--- config.mk ---
export PLATFORM = asap7
export DESIGN_NAME = seq_comparator_flat
export DESIGN_NICKNAME = d
export VERILOG_FILES = /design/src/rtl/seq_comparator_pkg.sv /design/src/rtl/seq_comparator_if.sv /design/src/rtl/seq_comparator_chunk_cmp.sv /design/src/rtl/seq_comparator.sv /design/src/flat_wrapper.sv
export SDC_FILE = /design/constraint.sdc
export NUM_CORES = 1
export LEC_CHECK = 0
export ABC_AREA = 0
export BUFFER_PORTS_ARGS = -buffer_cell BUFx2_ASAP7_75t_R
export CAP_MARGIN = 20
export CORE_MARGIN = 1.5
export CORE_UTILIZATION = 60
export CORNER = BC
export CTS_CLUSTER_SIZE = 12
export DETAILED_ROUTE_END_ITERATION = 8
export GPL_TIMING_DRIVEN = 1
export PLACE_DENSITY = 0.9
export SYNTH_ARGS = -nofsm -noshare
export SYNTH_HDL_FRONTEND = slang
export SYNTH_HIERARCHICAL = 1
export SYNTH_MINIMUM_KEEP_SIZE = 0
export SYNTH_SLANG_ARGS = --single-unit
--- constraint.sdc ---
# times in ps, capacitances in fF
create_clock -name clk -period 455 [get_ports clk]
set_clock_uncertainty 5 [all_clocks]
set_input_delay 45.5 -clock clk [delete_from_list [all_inputs] [get_ports clk]]
set_output_delay 45.5 -clock clk [all_outputs]
set_load 2 [all_outputs]
--- src/rtl/seq_comparator_pkg.sv ---
// Shared types, result encoding and sizing helper for the sequential magnitude comparator.
package seq_comparator_pkg;

  typedef enum logic [1:0] {
    IDLE    = 2'd0,
    COMPARE = 2'd1,
    DONE    = 2'd2
  } state_e;

  // One-hot result encoding: bit 0 = equal, bit 1 = less, bit 2 = greater.
  localparam int unsigned RES_W = 3;
  localparam logic [RES_W-1:0] RES_EQ = 3'b001;
  localparam logic [RES_W-1:0] RES_LT = 3'b010;
  localparam logic [RES_W-1:0] RES_GT = 3'b100;

  function automatic int unsigned cnt_width(input int unsigned n);
    return (n > 1) ? $clog2(n) : 1;
  endfunction

endpackage

--- src/rtl/seq_comparator_if.sv ---
// Operand/result handshake bundle for seq_comparator; master drives operands, slave is the comparator.
interface seq_comparator_if #(
  parameter int unsigned WIDTH = 8
);
  logic             in_valid;
  logic             in_ready;
  logic [WIDTH-1:0] A;
  logic [WIDTH-1:0] B;
  logic             signed_mode;
  logic             out_valid;
  logic             out_ready;
  logic             equal;
  logic             less_than;
  logic             greater_than;

  modport master (
    output in_valid, A, B, signed_mode, out_ready,
    input  in_ready, out_valid, equal, less_than, greater_than
  );

  modport slave (
    input  in_valid, A, B, signed_mode, out_ready,
    output in_ready, out_valid, equal, less_than, greater_than
  );
endinterface

--- src/rtl/seq_comparator_chunk_cmp.sv ---
// Combinational unsigned compare of one CHUNK-bit slice of both operands.
module chunk_cmp #(
  parameter int unsigned CHUNK = 2
) (
  input  logic [CHUNK-1:0] a_i,
  input  logic [CHUNK-1:0] b_i,
  output logic             differ_c,
  output logic             a_gt_c
);

  assign differ_c = (a_i != b_i);
  assign a_gt_c   = (a_i > b_i);

endmodule

--- src/rtl/seq_comparator.sv ---
// Multi-cycle WIDTH-bit magnitude comparator, CHUNK bits per clock, MSB first, valid/ready on both sides.
// Define SEQ_COMPARATOR_EARLY_EXIT_EN to finish on the first differing chunk instead of a fixed latency.
module seq_comparator
  import seq_comparator_pkg::*;
#(
  parameter int unsigned WIDTH = 8,
  parameter int unsigned CHUNK = 2
) (
  input  logic           clk,
  input  logic           rst,
  seq_comparator_if.slave bus
);

  localparam int unsigned NUM_CHUNKS = WIDTH / CHUNK;
  localparam int unsigned CNT_W      = cnt_width(NUM_CHUNKS);
  localparam logic [CNT_W-1:0] LAST_CNT = CNT_W'(NUM_CHUNKS - 1);

  if ((WIDTH < 2) || (CHUNK == 0) || ((WIDTH % CHUNK) != 0)) begin : g_bad_cfg
    $error("seq_comparator: WIDTH must be >= 2 and an exact multiple of CHUNK");
  end

  state_e           state_q, state_d;
  logic [WIDTH-1:0] a_q, a_d;
  logic [WIDTH-1:0] b_q, b_d;
  logic [CNT_W-1:0] cnt_q, cnt_d;
  logic [RES_W-1:0] res_q, res_d;
  logic             differ_c;
  logic             a_gt_c;
  logic             undecided_c;

  chunk_cmp #(
    .CHUNK(CHUNK)
  ) u_chunk_cmp (
    .a_i     (a_q[WIDTH-1 -: CHUNK]),
    .b_i     (b_q[WIDTH-1 -: CHUNK]),
    .differ_c(differ_c),
    .a_gt_c  (a_gt_c)
  );

  assign undecided_c = (res_q == '0);

  // Next-state: flipping both MSBs turns a two's-complement compare into an unsigned one.
  always_comb begin
    state_d = state_q;
    a_d     = a_q;
    b_d     = b_q;
    cnt_d   = cnt_q;
    res_d   = res_q;
    case (state_q)
      IDLE: begin
        if (bus.in_valid && bus.in_ready) begin
          a_d     = bus.A ^ {bus.signed_mode, {(WIDTH-1){1'b0}}};
          b_d     = bus.B ^ {bus.signed_mode, {(WIDTH-1){1'b0}}};
          cnt_d   = '0;
          res_d   = '0;
          state_d = COMPARE;
        end
      end
      COMPARE: begin
        a_d   = a_q << CHUNK;
        b_d   = b_q << CHUNK;
        cnt_d = cnt_q + CNT_W'(1);
        if (undecided_c && differ_c) begin
          res_d = a_gt_c ? RES_GT : RES_LT;
        end
        if (cnt_q == LAST_CNT) begin
          state_d = DONE;
          if (undecided_c && !differ_c) begin
            res_d = RES_EQ;
          end
        end
`ifdef SEQ_COMPARATOR_EARLY_EXIT_EN
        if (undecided_c && differ_c) begin
          state_d = DONE;
        end
`else
`endif
      end
      DONE: begin
        if (bus.out_ready) begin
          state_d = IDLE;
        end
      end
      default: state_d = IDLE;
    endcase
  end

  always_ff @(posedge clk) begin
    if (rst) begin
      state_q <= IDLE;
      a_q     <= '0;
      b_q     <= '0;
      cnt_q   <= '0;
      res_q   <= '0;
    end else begin
      state_q <= state_d;
      a_q     <= a_d;
      b_q     <= b_d;
      cnt_q   <= cnt_d;
      res_q   <= res_d;
    end
  end

  // Flags keep their value after the output handshake until the next capture clears them.
  assign bus.in_ready     = (state_q == IDLE) && !rst;
  assign bus.out_valid    = (state_q == DONE);
  assign bus.equal        = |(res_q & RES_EQ);
  assign bus.less_than    = |(res_q & RES_LT);
  assign bus.greater_than = |(res_q & RES_GT);

endmodule

--- src/flat_wrapper.sv ---
// flat-port wrapper written by rule: the top's interface ports become plain ports
module seq_comparator_flat import seq_comparator_pkg::*;
#(
  parameter int unsigned WIDTH = 8,
  parameter int unsigned CHUNK = 2
)
  (clk, rst, bus_in_valid, bus_A, bus_B, bus_signed_mode, bus_out_ready, bus_in_ready, bus_out_valid, bus_equal, bus_less_than, bus_greater_than);
  seq_comparator_if #(.WIDTH(WIDTH)) bus_i ();
  input  logic clk;
  input  logic rst;
  input wire logic [$bits(bus_i.in_valid)-1:0] bus_in_valid;
  input wire logic [$bits(bus_i.A)-1:0] bus_A;
  input wire logic [$bits(bus_i.B)-1:0] bus_B;
  input wire logic [$bits(bus_i.signed_mode)-1:0] bus_signed_mode;
  input wire logic [$bits(bus_i.out_ready)-1:0] bus_out_ready;
  output wire logic [$bits(bus_i.in_ready)-1:0] bus_in_ready;
  output wire logic [$bits(bus_i.out_valid)-1:0] bus_out_valid;
  output wire logic [$bits(bus_i.equal)-1:0] bus_equal;
  output wire logic [$bits(bus_i.less_than)-1:0] bus_less_than;
  output wire logic [$bits(bus_i.greater_than)-1:0] bus_greater_than;
  assign bus_i.in_valid = bus_in_valid;
  assign bus_i.A = bus_A;
  assign bus_i.B = bus_B;
  assign bus_i.signed_mode = bus_signed_mode;
  assign bus_i.out_ready = bus_out_ready;
  assign bus_in_ready = bus_i.in_ready;
  assign bus_out_valid = bus_i.out_valid;
  assign bus_equal = bus_i.equal;
  assign bus_less_than = bus_i.less_than;
  assign bus_greater_than = bus_i.greater_than;
  seq_comparator #(.WIDTH(WIDTH), .CHUNK(CHUNK)) u_core (.clk(clk), .rst(rst), .bus(bus_i));
endmodule
Yosys cells after proc, flatten, opt, wreduce, memory -nomap -nowiden

Cells that the tools add are included.

Logic and storage cells: 43
Bits in registers: 23
Bits of input ports: 21
Output and inout bits: 5

Magnitude comparators: 1
Bitwise gates (word level): 2
Reductions and logical operators: 11
Multiplexer cells: 16
Add/sub/neg operators: 1
Equal/unequal tests: 7

Operators by type and width:

| kind                | count |
|---|---|
| $pmux 8 s2          | 2 |
| $mux 8              | 2 |
| $xor 8x8->8         | 2 |
| $mux 3              | 5 |
| $mux 2              | 4 |
| $pmux 2 s3          | 1 |
| $pmux 3 s2          | 1 |
| $eq 2x2->1 const B  | 2 |
| $logic_and 1x1->1   | 4 |
| $ne 2x1->1 const B  | 2 |
| $pmux 2 s2          | 1 |
| $logic_not 3->1     | 1 |
| $reduce_and 3->1    | 1 |
| $add 2x1->2 const B | 1 |
| $eq 2x1->1 const B  | 1 |
| $gt 2x2->1          | 1 |
| $logic_not 1->1     | 2 |
| $logic_not 2->1     | 1 |
| $ne 2x2->1          | 1 |
| $ne 2x2->1 const B  | 1 |
| $reduce_and 2->1    | 1 |
| $reduce_bool 2->1   | 1 |

Depth between registers and ports, before layout

Gate-level depths: netlist of the first run.

Depth after elaboration: 6
Gate-level depth with buffers: 7
Depth with buffers taken out: 7

By module

The synthesis of the first run kept the hierarchy.

Modules (own cells, without submodules):

| module         | area an instance (sq um) | times used | cells an instance | sequential area each (sq um) |
|---|---|---|---|---|
| seq_comparator | 17.890                   | 1          | 151               | 6.707 |
| chunk_cmp      | 0.671                    | 1          | 7                 | 0.000 |

Least setup slack after synthesis of the first run

OpenSTA, ideal clock, no wires.

Path kind: register to output
From: register u_core.state_q[1]
To: output port bus_in_ready
Stages on the path, launching flop included: 4
Path slack: 278.4 ps
Arrival: 126.1 ps
Buffers on the path: 2
Cell sequence: DFFHQNx1 -> BUFx2 -> BUFx2 -> AND3x1

Cells in the longest elaborated chain, start to end: 2

Ends and longest elaborated chain:

| what                     | line                  | text |
|---|---|---|
| start: declaration       | seq_comparator.sv:22  | `state_e state_q, state_d;` |
| start signal: assignment | seq_comparator.sv:96  | `state_q <= state_d;` |
| $logic_not 2->1          | seq_comparator.sv:105 | `assign bus.in_ready = (state_q == IDLE) && !rst;` |
| $logic_and 1x1->1        | seq_comparator.sv:105 |  |
| end: declaration         | flat_wrapper.sv:16    | `output wire logic [$bits(bus_i.in_ready)-1:0] bus_in_ready;` |

Every way passes these cells.

Final worst setup path of the first run

From: register u_core.state_q[1]
To: output port bus_out_valid

Cells in the longest elaborated chain, start to end: 1

Ends and longest elaborated chain:

| what             | line                  | text |
|---|---|---|
| $eq 2x2->1       | seq_comparator.sv:106 | `assign bus.out_valid = (state_q == DONE);` |
| end: declaration | flat_wrapper.sv:17    | `output wire logic [$bits(bus_i.out_valid)-1:0] bus_out_valid;` |

Every way passes these cells.

==> results of run 1 <==
layout make-up:
class | instances | area, um2 | area share
repair buffers | 25 | 1.82 | 0.0870
clock buffers | 4 | 0.292 | 0.0139
flip-flops and latches | 23 | 6.71 | 0.320
inverters | 28 | 1.28 | 0.0613
multi-input cells | 97 | 9.67 | 0.462
well taps | 40 | 1.17 | 0.0557
state kept, by name, summed over array words and instances (netlist names):
name and cells:
u_core/b_q 8, u_core/state_q 2, u_core/cnt_q 2, u_core/a_q 8, u_core/res_q 3
cell usage in the layout, fill, tap and decap left out:
cell type | Yosys | final
AND2x2 | 3 | 3
AND3x1 | 14 | 14
AO21x1 | 25 | 25
AO21x2 | 1 | 1
AOI21x1 | 6 | 6
BUFx2 | 6 | 29
DFFHQNx1 | 23 | 23
INVx1 | 27 | 27
INVx5 | 1 | 1
MAJx2 | 1 | 1
NAND2x1 | 6 | 6
NAND2x2 | 1 | 1
NOR2x1 | 5 | 5
OA211x2 | 12 | 12
OA21x2 | 5 | 5
OA33x2 | 2 | 2
OAI21x1 | 1 | 1
OR2x2 | 3 | 3
OR3x1 | 4 | 4
OR3x2 | 1 | 1
OR4x1 | 3 | 3
OR5x1 | 1 | 1
XNOR2x2 | 2 | 2
XOR2x1 | 1 | 1
cell families after synthesis:
logic type | synth area share
DFF | 0.361
xor gates and xnor gates | 0.0267
adders and majority gates | 0.00707
and+or+nand+nor | 0.201
buffers and inverters | 0.118
AOI/OAI and AO/OA | 0.286
power by group:
| group | leakage (nW) | switching (W) | internal, W |
|---|---|---|---|
| logic | 8.35 | 0.0000198 | 0.0000223 |
| clock network | 0.174 | 0.0000232 | 0.0000118 |
| registers | 3.73 | 0.00000378 | 0.0000829 |
final timing paths:
check	startpoint	endpoint	slack [ps]	cells after the start
worst max register to register	u_core/state_q[1]$_SDFFE_PP0P_	u_core/a_q[6]$_SDFFE_PP0P_	223	3
worst max-delay path	u_core/state_q[1]$_SDFFE_PP0P_	bus_out_valid	180	3
worst min register to register	u_core/b_q[7]$_SDFFE_PP0P_	u_core/b_q[7]$_SDFFE_PP0P_	42	2
worst min-delay path	bus_out_ready	u_core/state_q[1]$_SDFFE_PP0P_	20	3
critical path, cell delays in order (launching register included):
cell and delay [ps]:
DFFHQNx1 110, INVx1 31, AND2x2 25, BUFx2 15
through the flow:
stage / cells / instance area [um2] / setup WS [ps] / total power, W
CTS: 217 / 20.9 / 186 / 0.000164
detailed placement: 213 / 20.6 / 206 / 0.000132
finish: 217 / 20.9 / 180 / 0.000164
global placement: 213 / 20.6 / 212 / 0.000131
global route: 217 / 20.9 / 172 / 0.000168
floorplan: 158 / 18.6 / 278 / 0.000126
layer usage:
layer / routed length [um] / track usage / up-vias / part of all wire
M1: - / - / 571 / -
M2: 124 / 0.120 / 713 / 0.36
M3: 175 / 0.114 / 75 / 0.51
M4: 25 / 0.0173 / 20 / 0.073
M5: 17 / 0.0231 / 0 / 0.050
M6: 0 / 0 / 0 / 0
M7: 0 / 0 / - / 0
==> out/metrics.yaml, run 1 <==
maxCapViolCount: 0
rsz0062_at_grt: "false"
cts_buffer_depth: 2
leakage_nw: 12.3
fin_nets: 199
cp_max_fo: 33
netlist_top_cells_count: "27 x INVx1, 25 x AO21x1, 23 x DFFHQNx1"
clock_sinks: 23
die_area_um2: 73.3
die_y_um: 8.56
synthesis.area_um2: 18.6
grt_pass1_wl_um: 567
syn_to_final_growth_pct: 12.8
drive_gt1_frac: 0.345
status: "complete, no violations"
antenna_cells: 0
synth_top_cell_by_area: "DFFHQNx1"
min_path_type: "in -> reg"
cts_resized: 0
end_kind: "output port"
grt_max_degree: 34
vdd_drop_max_uv: 4260
die_width_um: 8.56
yosysUniqueCellTypes: 26
power_density_mw_per_mm2: 7830
clock_latency_ps: 35
critPathKind: "reg -> out"
first_iter_violations: 80
via_count: 1379
core_area_um2: 29.7
synth_nets: 179
viasPerCell: 6.35
startpoint_type: "register"
arrival_ps: 225
post-route-period-util: 0.605
tns_ps: 0
synth-main-ff-cell: "DFFHQNx1"
fmax_mhz: 3630
port_buffers: 25
cts_buffers: 3
track_usage: 0.0566
routed_wl_um: 343
cts_root_buf: "BUFx2"
yosysMostFrequentCell: "INVx1"
finalSetupViolCount: 0
wire_per_inst_um: 1.58
start_util: 0.624
postRouteAntennaNets: 0
final_hold_viol_count: 0
hold_buffers: 0
seq_area_frac_synth: 0.361
pin_count: 26
relSlewSlack: 0.430
clk_pin_slew_worst_paths_ps: 28
first_global_vias: 1292
final.min_clock_period_ps: 275
post-cts-setup-buffers: 0
grt_overflow: 0
syn_inst: 158
ys_seq_elements: 23
std_cell_rows: 20
htreeDepth: 1
utilization: 0.704
whs_ps: 19.6
tritoncts: "done"
nFillCells: 159
worst_pin_slew_ps: 182
gp_congestion: 0.492
required_ps: 405
drc: 0
ys_async_sr_fraction: 0
yosysWarningCount: 34
avgSynthCellArea_um2: 0.117
synth.area.top_cells: "DFFHQNx1 36%, AO21x1 12%, OA211x2 7.5%"
slew_viol_final: 0
synth_top_area_frac: 0.361
dpl.hpwl_um: 259
drt_pass1_iterations: 2
Note: power is estimated with default switching activity, not from simulation.
==> run 2: changes to the inputs <==
--- a/config.mk
+++ b/config.mk
@@ -9,12 +9,12 @@
 export BUFFER_PORTS_ARGS = -buffer_cell BUFx2_ASAP7_75t_R
 export CAP_MARGIN = 20
 export CORE_MARGIN = 1.5
-export CORE_UTILIZATION = 60
+export CORE_UTILIZATION = 55
 export CORNER = BC
 export CTS_CLUSTER_SIZE = 12
 export DETAILED_ROUTE_END_ITERATION = 8
 export GPL_TIMING_DRIVEN = 1
-export PLACE_DENSITY = 0.9
+export PLACE_DENSITY = 0.84
 export SYNTH_ARGS = -nofsm -noshare
 export SYNTH_HDL_FRONTEND = slang
 export SYNTH_HIERARCHICAL = 1
==> constraint.sdc (replaced) <==
# times in ps, capacitances in fF
create_clock -name clk -period 255 [get_ports clk]
set_clock_uncertainty 5 [all_clocks]
set_input_delay 25.5 -clock clk [delete_from_list [all_inputs] [get_ports clk]]
set_output_delay 25.5 -clock clk [all_outputs]
set_load 2 [all_outputs]
==> run 2 against run 1 <==
Compared with the run above: clock power is 140% higher; global-route usage increased by 0.20 points; final cell count rose by 2.3%; combinational power up 81%; worst hold slack lost 15 ps; critical path depth unchanged; worst setup slack lost 130 ps; routed wire length is 1.2% higher; register-to-register slack worse by 170 ps; core utilization down 5.1 points; non-clock buffer count increased by 3; highest routed layer unchanged.
==> out/metrics.yaml, run 2 (synthesized netlist as in run 1, its figures left out) <==
status: "complete, no violations"
tritoncts: "done"
critPathSlowestCell: "DFFHQNx1"
grt_max_degree: 20
final_common_cell: "BUFx2"
arrival_ps: 176
port_buffers: 25
postRouteAntennaNets: 0
cts_buffer_depth: 2
std_cell_rows: 21
vdd_drop_max_uv: 8500
fmax_mhz: 4850
relSlewSlack: 0.714
tns_ps: 0
slowest_delay_ps: 78
slew_viol_final: 0
r2r_setup_slack_ps: 53
finalSetupViolCount: 0
cts_root_buf: "BUFx2"
required_ps: 225
worst_pin_slew_ps: 91.4
start_util: 0.567
cp_max_fo: 15
die_y_um: 8.81
cts_buffers: 3
cpLargestDelayFamily: "flip-flops"
wire_per_inst_um: 1.56
final_cell_mix: "29 x BUFx2, 27 x INVx1, 25 x AO21x1, 23 x DFFHQNx1, 14 x AND3x1"
end_kind: "output port"
clock_sinks: 23
rsz0062_at_grt: "false"
syn_to_final_growth_pct: 15.3
fin_nets: 202
pin_count: 26
clock_latency_ps: 36
first_global_vias: 1342
drc: 0
die_area_um2: 77.6
final.min_clock_period_ps: 206
critPathKind: "reg -> out"
startpoint_type: "register"
final_cells: 222
gp_congestion: 0.488
antenna_cells: 0
first_iter_violations: 47
via_count: 1398
drt_pass1_iterations: 2
clk_pin_slew_worst_paths_ps: 28
post-layout-total-power_w: 0.000316
reg_top3: "u_core/a_q x8, u_core/b_q x8, u_core/res_q x3"
grt_overflow: 0
final_hold_viol_count: 0
power_density_mw_per_mm2: 14800
whs_ps: 4.84
die_width_um: 8.81
leakage_nw: 12.7
maxCapViolCount: 0
drive_gt1_frac: 0.356
track_usage: 0.0586
placed_cells: 217
dpl.hpwl_um: 267
routed_wl_um: 347
viasPerCell: 6.30
min_path_type: "in -> reg"
path_buf_inv: 2
grt_pass1_wl_um: 599
htreeDepth: 1
crit_chain: "INVx1 -> AND2x2 -> BUFx2"
post-route-period-util: 0.808
core_area_um2: 32.8
## run 2: cell type report
cell class,count,area (um2)
multi-input combinational,97,9.67
fill,189,11.4
inverter,28,1.28
clock buffer,4,0.452
timing repair buffer,28,2.07
sequential,23,6.71
tap,42,1.22
## run 2: what timing repair did
| item | 4_1_cts | 5_1_grt |
|---|---|---|
| endpoints found under the hold margin | 1 | 0 |
| resized for setup | 0 | 0 |
| setup buffers | 0 | 0 |
| hold buffers | 1 | 0 |
## run 2: path summary, 6_finish.rpt
check	from	end	depth (start not counted)
setup / recovery	u_core/state_q[1]$_SDFFE_PP0P_	bus_out_valid	3
hold / removal	rst	u_core/res_q[1]$_SDFFE_PP0P_	2
setup reg to reg	u_core/state_q[0]$_SDFFE_PP0P_	u_core/a_q[5]$_SDFFE_PP0P_	4
hold reg to reg	u_core/b_q[7]$_SDFFE_PP0P_	u_core/b_q[7]$_SDFFE_PP0P_	2
## run 2: routing by layer
layer | track usage | wire length [um]
M2 | 0.124 | 132
M3 | 0.118 | 165
M4 | 0.0232 | 38
M5 | 0.0201 | 11
M6 | 0 | 0
M7 | 0 | 0
## run 2: report_power, final
group	internal, W	total (W)	switching (W)
registers	0.000148	0.000155	0.00000655
clock network	0.0000427	0.0000854	0.0000427
logic	0.0000403	0.0000761	0.0000358
## run 2: stage by stage
| stage | util | setup slack, ps | area, um2 |
|---|---|---|---|
| 6_report | 0.653 | 49.0 | 21.4 |
| 2_1_floorplan | - | 93.6 | 18.6 |
| 3_3_place_gp | 0.637 | 59.5 | 20.9 |
| 3_5_place_dp | 0.637 | 53.7 | 20.9 |
| 5_1_grt | 0.653 | 40.1 | 21.4 |
| 4_1_cts | 0.653 | 49.0 | 21.4 |
==> run 3: changes to the inputs <==
==> constraint.sdc (replaced) <==
# times in ps, capacitances in fF
create_clock -name clk -period 200 [get_ports clk]
set_clock_uncertainty 5 [all_clocks]
set_input_delay 20 -clock clk [delete_from_list [all_inputs] [get_ports clk]]
set_output_delay 20 -clock clk [all_outputs]
set_load 2 [all_outputs]
==> run 3 against run 2 <==
Compared with the run above: final cell count grew 2.3%; first-iteration DRC count shrank 66%; core utilization grew 1.3 points.
==> out/metrics.yaml, run 3 (synthesized netlist as in run 1, its figures left out) <==
status: "complete, no violations"
final_hold_viol_count: 0
clock_sinks: 23
pre_cts_slack_ps: 32.1
whs_endpoint: "u_core/a_q[0]$_SDFFE_PP0P_"
relSlewSlack: 0.780
place_area_um2: 21.3
drc: 0
die_area_um2: 77.6
timing.rr.start: "u_core/state_q[0]$_SDFFE_PP0P_"
regArea_um2: 6.71
end_kind: "output port"
hp-start: "bus_A[0]"
port_buffers: 25
finalSetupViolCount: 0
clk_pin_slew_worst_paths_ps: 30
clock_latency_ps: 36
post-cts-setup-buffers: 0
leakage_nw: 13.2
cpLargestDelayFamily: "flip-flops"
slowest_delay_ps: 70
grt_max_degree: 16
die_y_um: 8.81
path_buf_inv: 2
std_cell_rows: 21
tns_ps: 0
reg_top3: "u_core/a_q x8, u_core/b_q x8, u_core/res_q x3"
finalWorstSetupSlack_ps: 9.64
critPathSlowestCell: "DFFHQNx1"
cp_max_fo: 11
worst_pin_slew_ps: 70.3
final_cells: 227
htreeDepth: 1
rsz0062_at_grt: "false"
drt_pass1_iterations: 3
drive_gt1_frac: 0.373
core_area_um2: 32.8
viasPerCell: 6.37
power_density_mw_per_mm2: 18600
post-layout-total-power_w: 0.000407
first_iter_violations: 16
startpoint_type: "register"
slew_viol_final: 0
routed_wl_um: 353
tritoncts: "done"
reg2reg_depth: 5
postRouteAntennaNets: 0
fmax_mhz: 5250
antenna_cells: 0
pin_count: 26
crit_start: "u_core/state_q[1]$_SDFFE_PP0P_"
final_common_cell: "BUFx2"
cts_buffers: 3
crit_chain: "INVx1 -> AND2x2 -> BUFx2"
die_width_um: 8.81
arrival_ps: 165
critPathKind: "reg -> out"
rr_endpoint: "u_core/res_q[0]$_SDFFE_PP0P_"
track_usage: 0.0583
dpl.hpwl_um: 275
start_util: 0.567
required_ps: 175
maxCapViolCount: 0
cts_root_buf: "BUFx2"
grt_pass1_wl_um: 606
nFillCells: 174
placed_cells: 222
final_cell_area_um2: 21.8
vdd_drop_max_uv: 9890
grt_overflow: 0
hold_path_depth: 4
fin_nets: 207
syn_to_final_growth_pct: 17.7
r2r_setup_slack_ps: 29
final.min_clock_period_ps: 190
via_count: 1446
first_global_vias: 1413
post-route-period-util: 0.952
multi_input_area_um2: 9.67
wire_per_inst_um: 1.56
cts_buffer_depth: 2
gp_congestion: 0.501
min_path_type: "in -> reg"
final_cell_mix: "29 x BUFx2, 27 x INVx1, 25 x AO21x1, 23 x DFFHQNx1, 14 x AND3x1"
==> run 3: power breakdown <==
part,internal [W],switching [W],total (W)
clock,0.0000545,0.0000560,0.000111
combinational,0.0000533,0.0000468,0.000100
sequential,0.000189,0.00000756,0.000196
total,0.000297,0.000110,0.000407
==> run 3: through the flow <==
stage               hold WS [ps]   util
floorplan                   22.8      -
global placement            35.2  0.651
detailed placement          35.5  0.651
CTS                         2.38  0.667
global route                1.96  0.667
finish                      2.19  0.667
==> run 3: area by class of cell <==
class	instances	share of cell area
sequential	23	0.307
timing repair buffer	33	0.115
multi-input combinational	97	0.443
tap	42	0.0561
clock buffer	4	0.0207
inverter	28	0.0587
==> run 3: layer usage <==
metal / wire length, um / vias up / global-route usage / part of all wire
M5: 17 / 0 / 0.0212 / 0.048
M6: 0 / 0 / 0 / 0
M1: - / 587 / - / -
M7: 0 / - / 0 / 0
M2: 128 / 754 / 0.127 / 0.36
M3: 173 / 89 / 0.117 / 0.49
M4: 34 / 16 / 0.0195 / 0.096
==> run 3: tightest hold or removal path, cell delays in order <==
cell     delay [ps]
BUFx2            11
NAND2x1           8
OA21x2           13
NOR2x1            6
==> run 3: how the worst max path moves through the flow <==
stage                                              end  slack [ps]  depth (start not counted)
after CTS                                bus_out_valid          11                          3
after global routing                     bus_out_valid           5                          3
final                                    bus_out_valid          10                          3
after detailed placement  u_core/res_q[0]$_SDFFE_PP0P_          32                          5
after floorplan           u_core/cnt_q[1]$_SDFFE_PP0P_          39                          4
after global placement      u_core/a_q[2]$_SDFFE_PP0P_          34                          4
==> run 3: what timing repair did <==
| action | 4_1_cts | 5_1_grt |
|---|---|---|
| hold buffers | 1 | 0 |
| hold endpoints to repair | 1 | 0 |
| gates resized for setup | 0 | 0 |
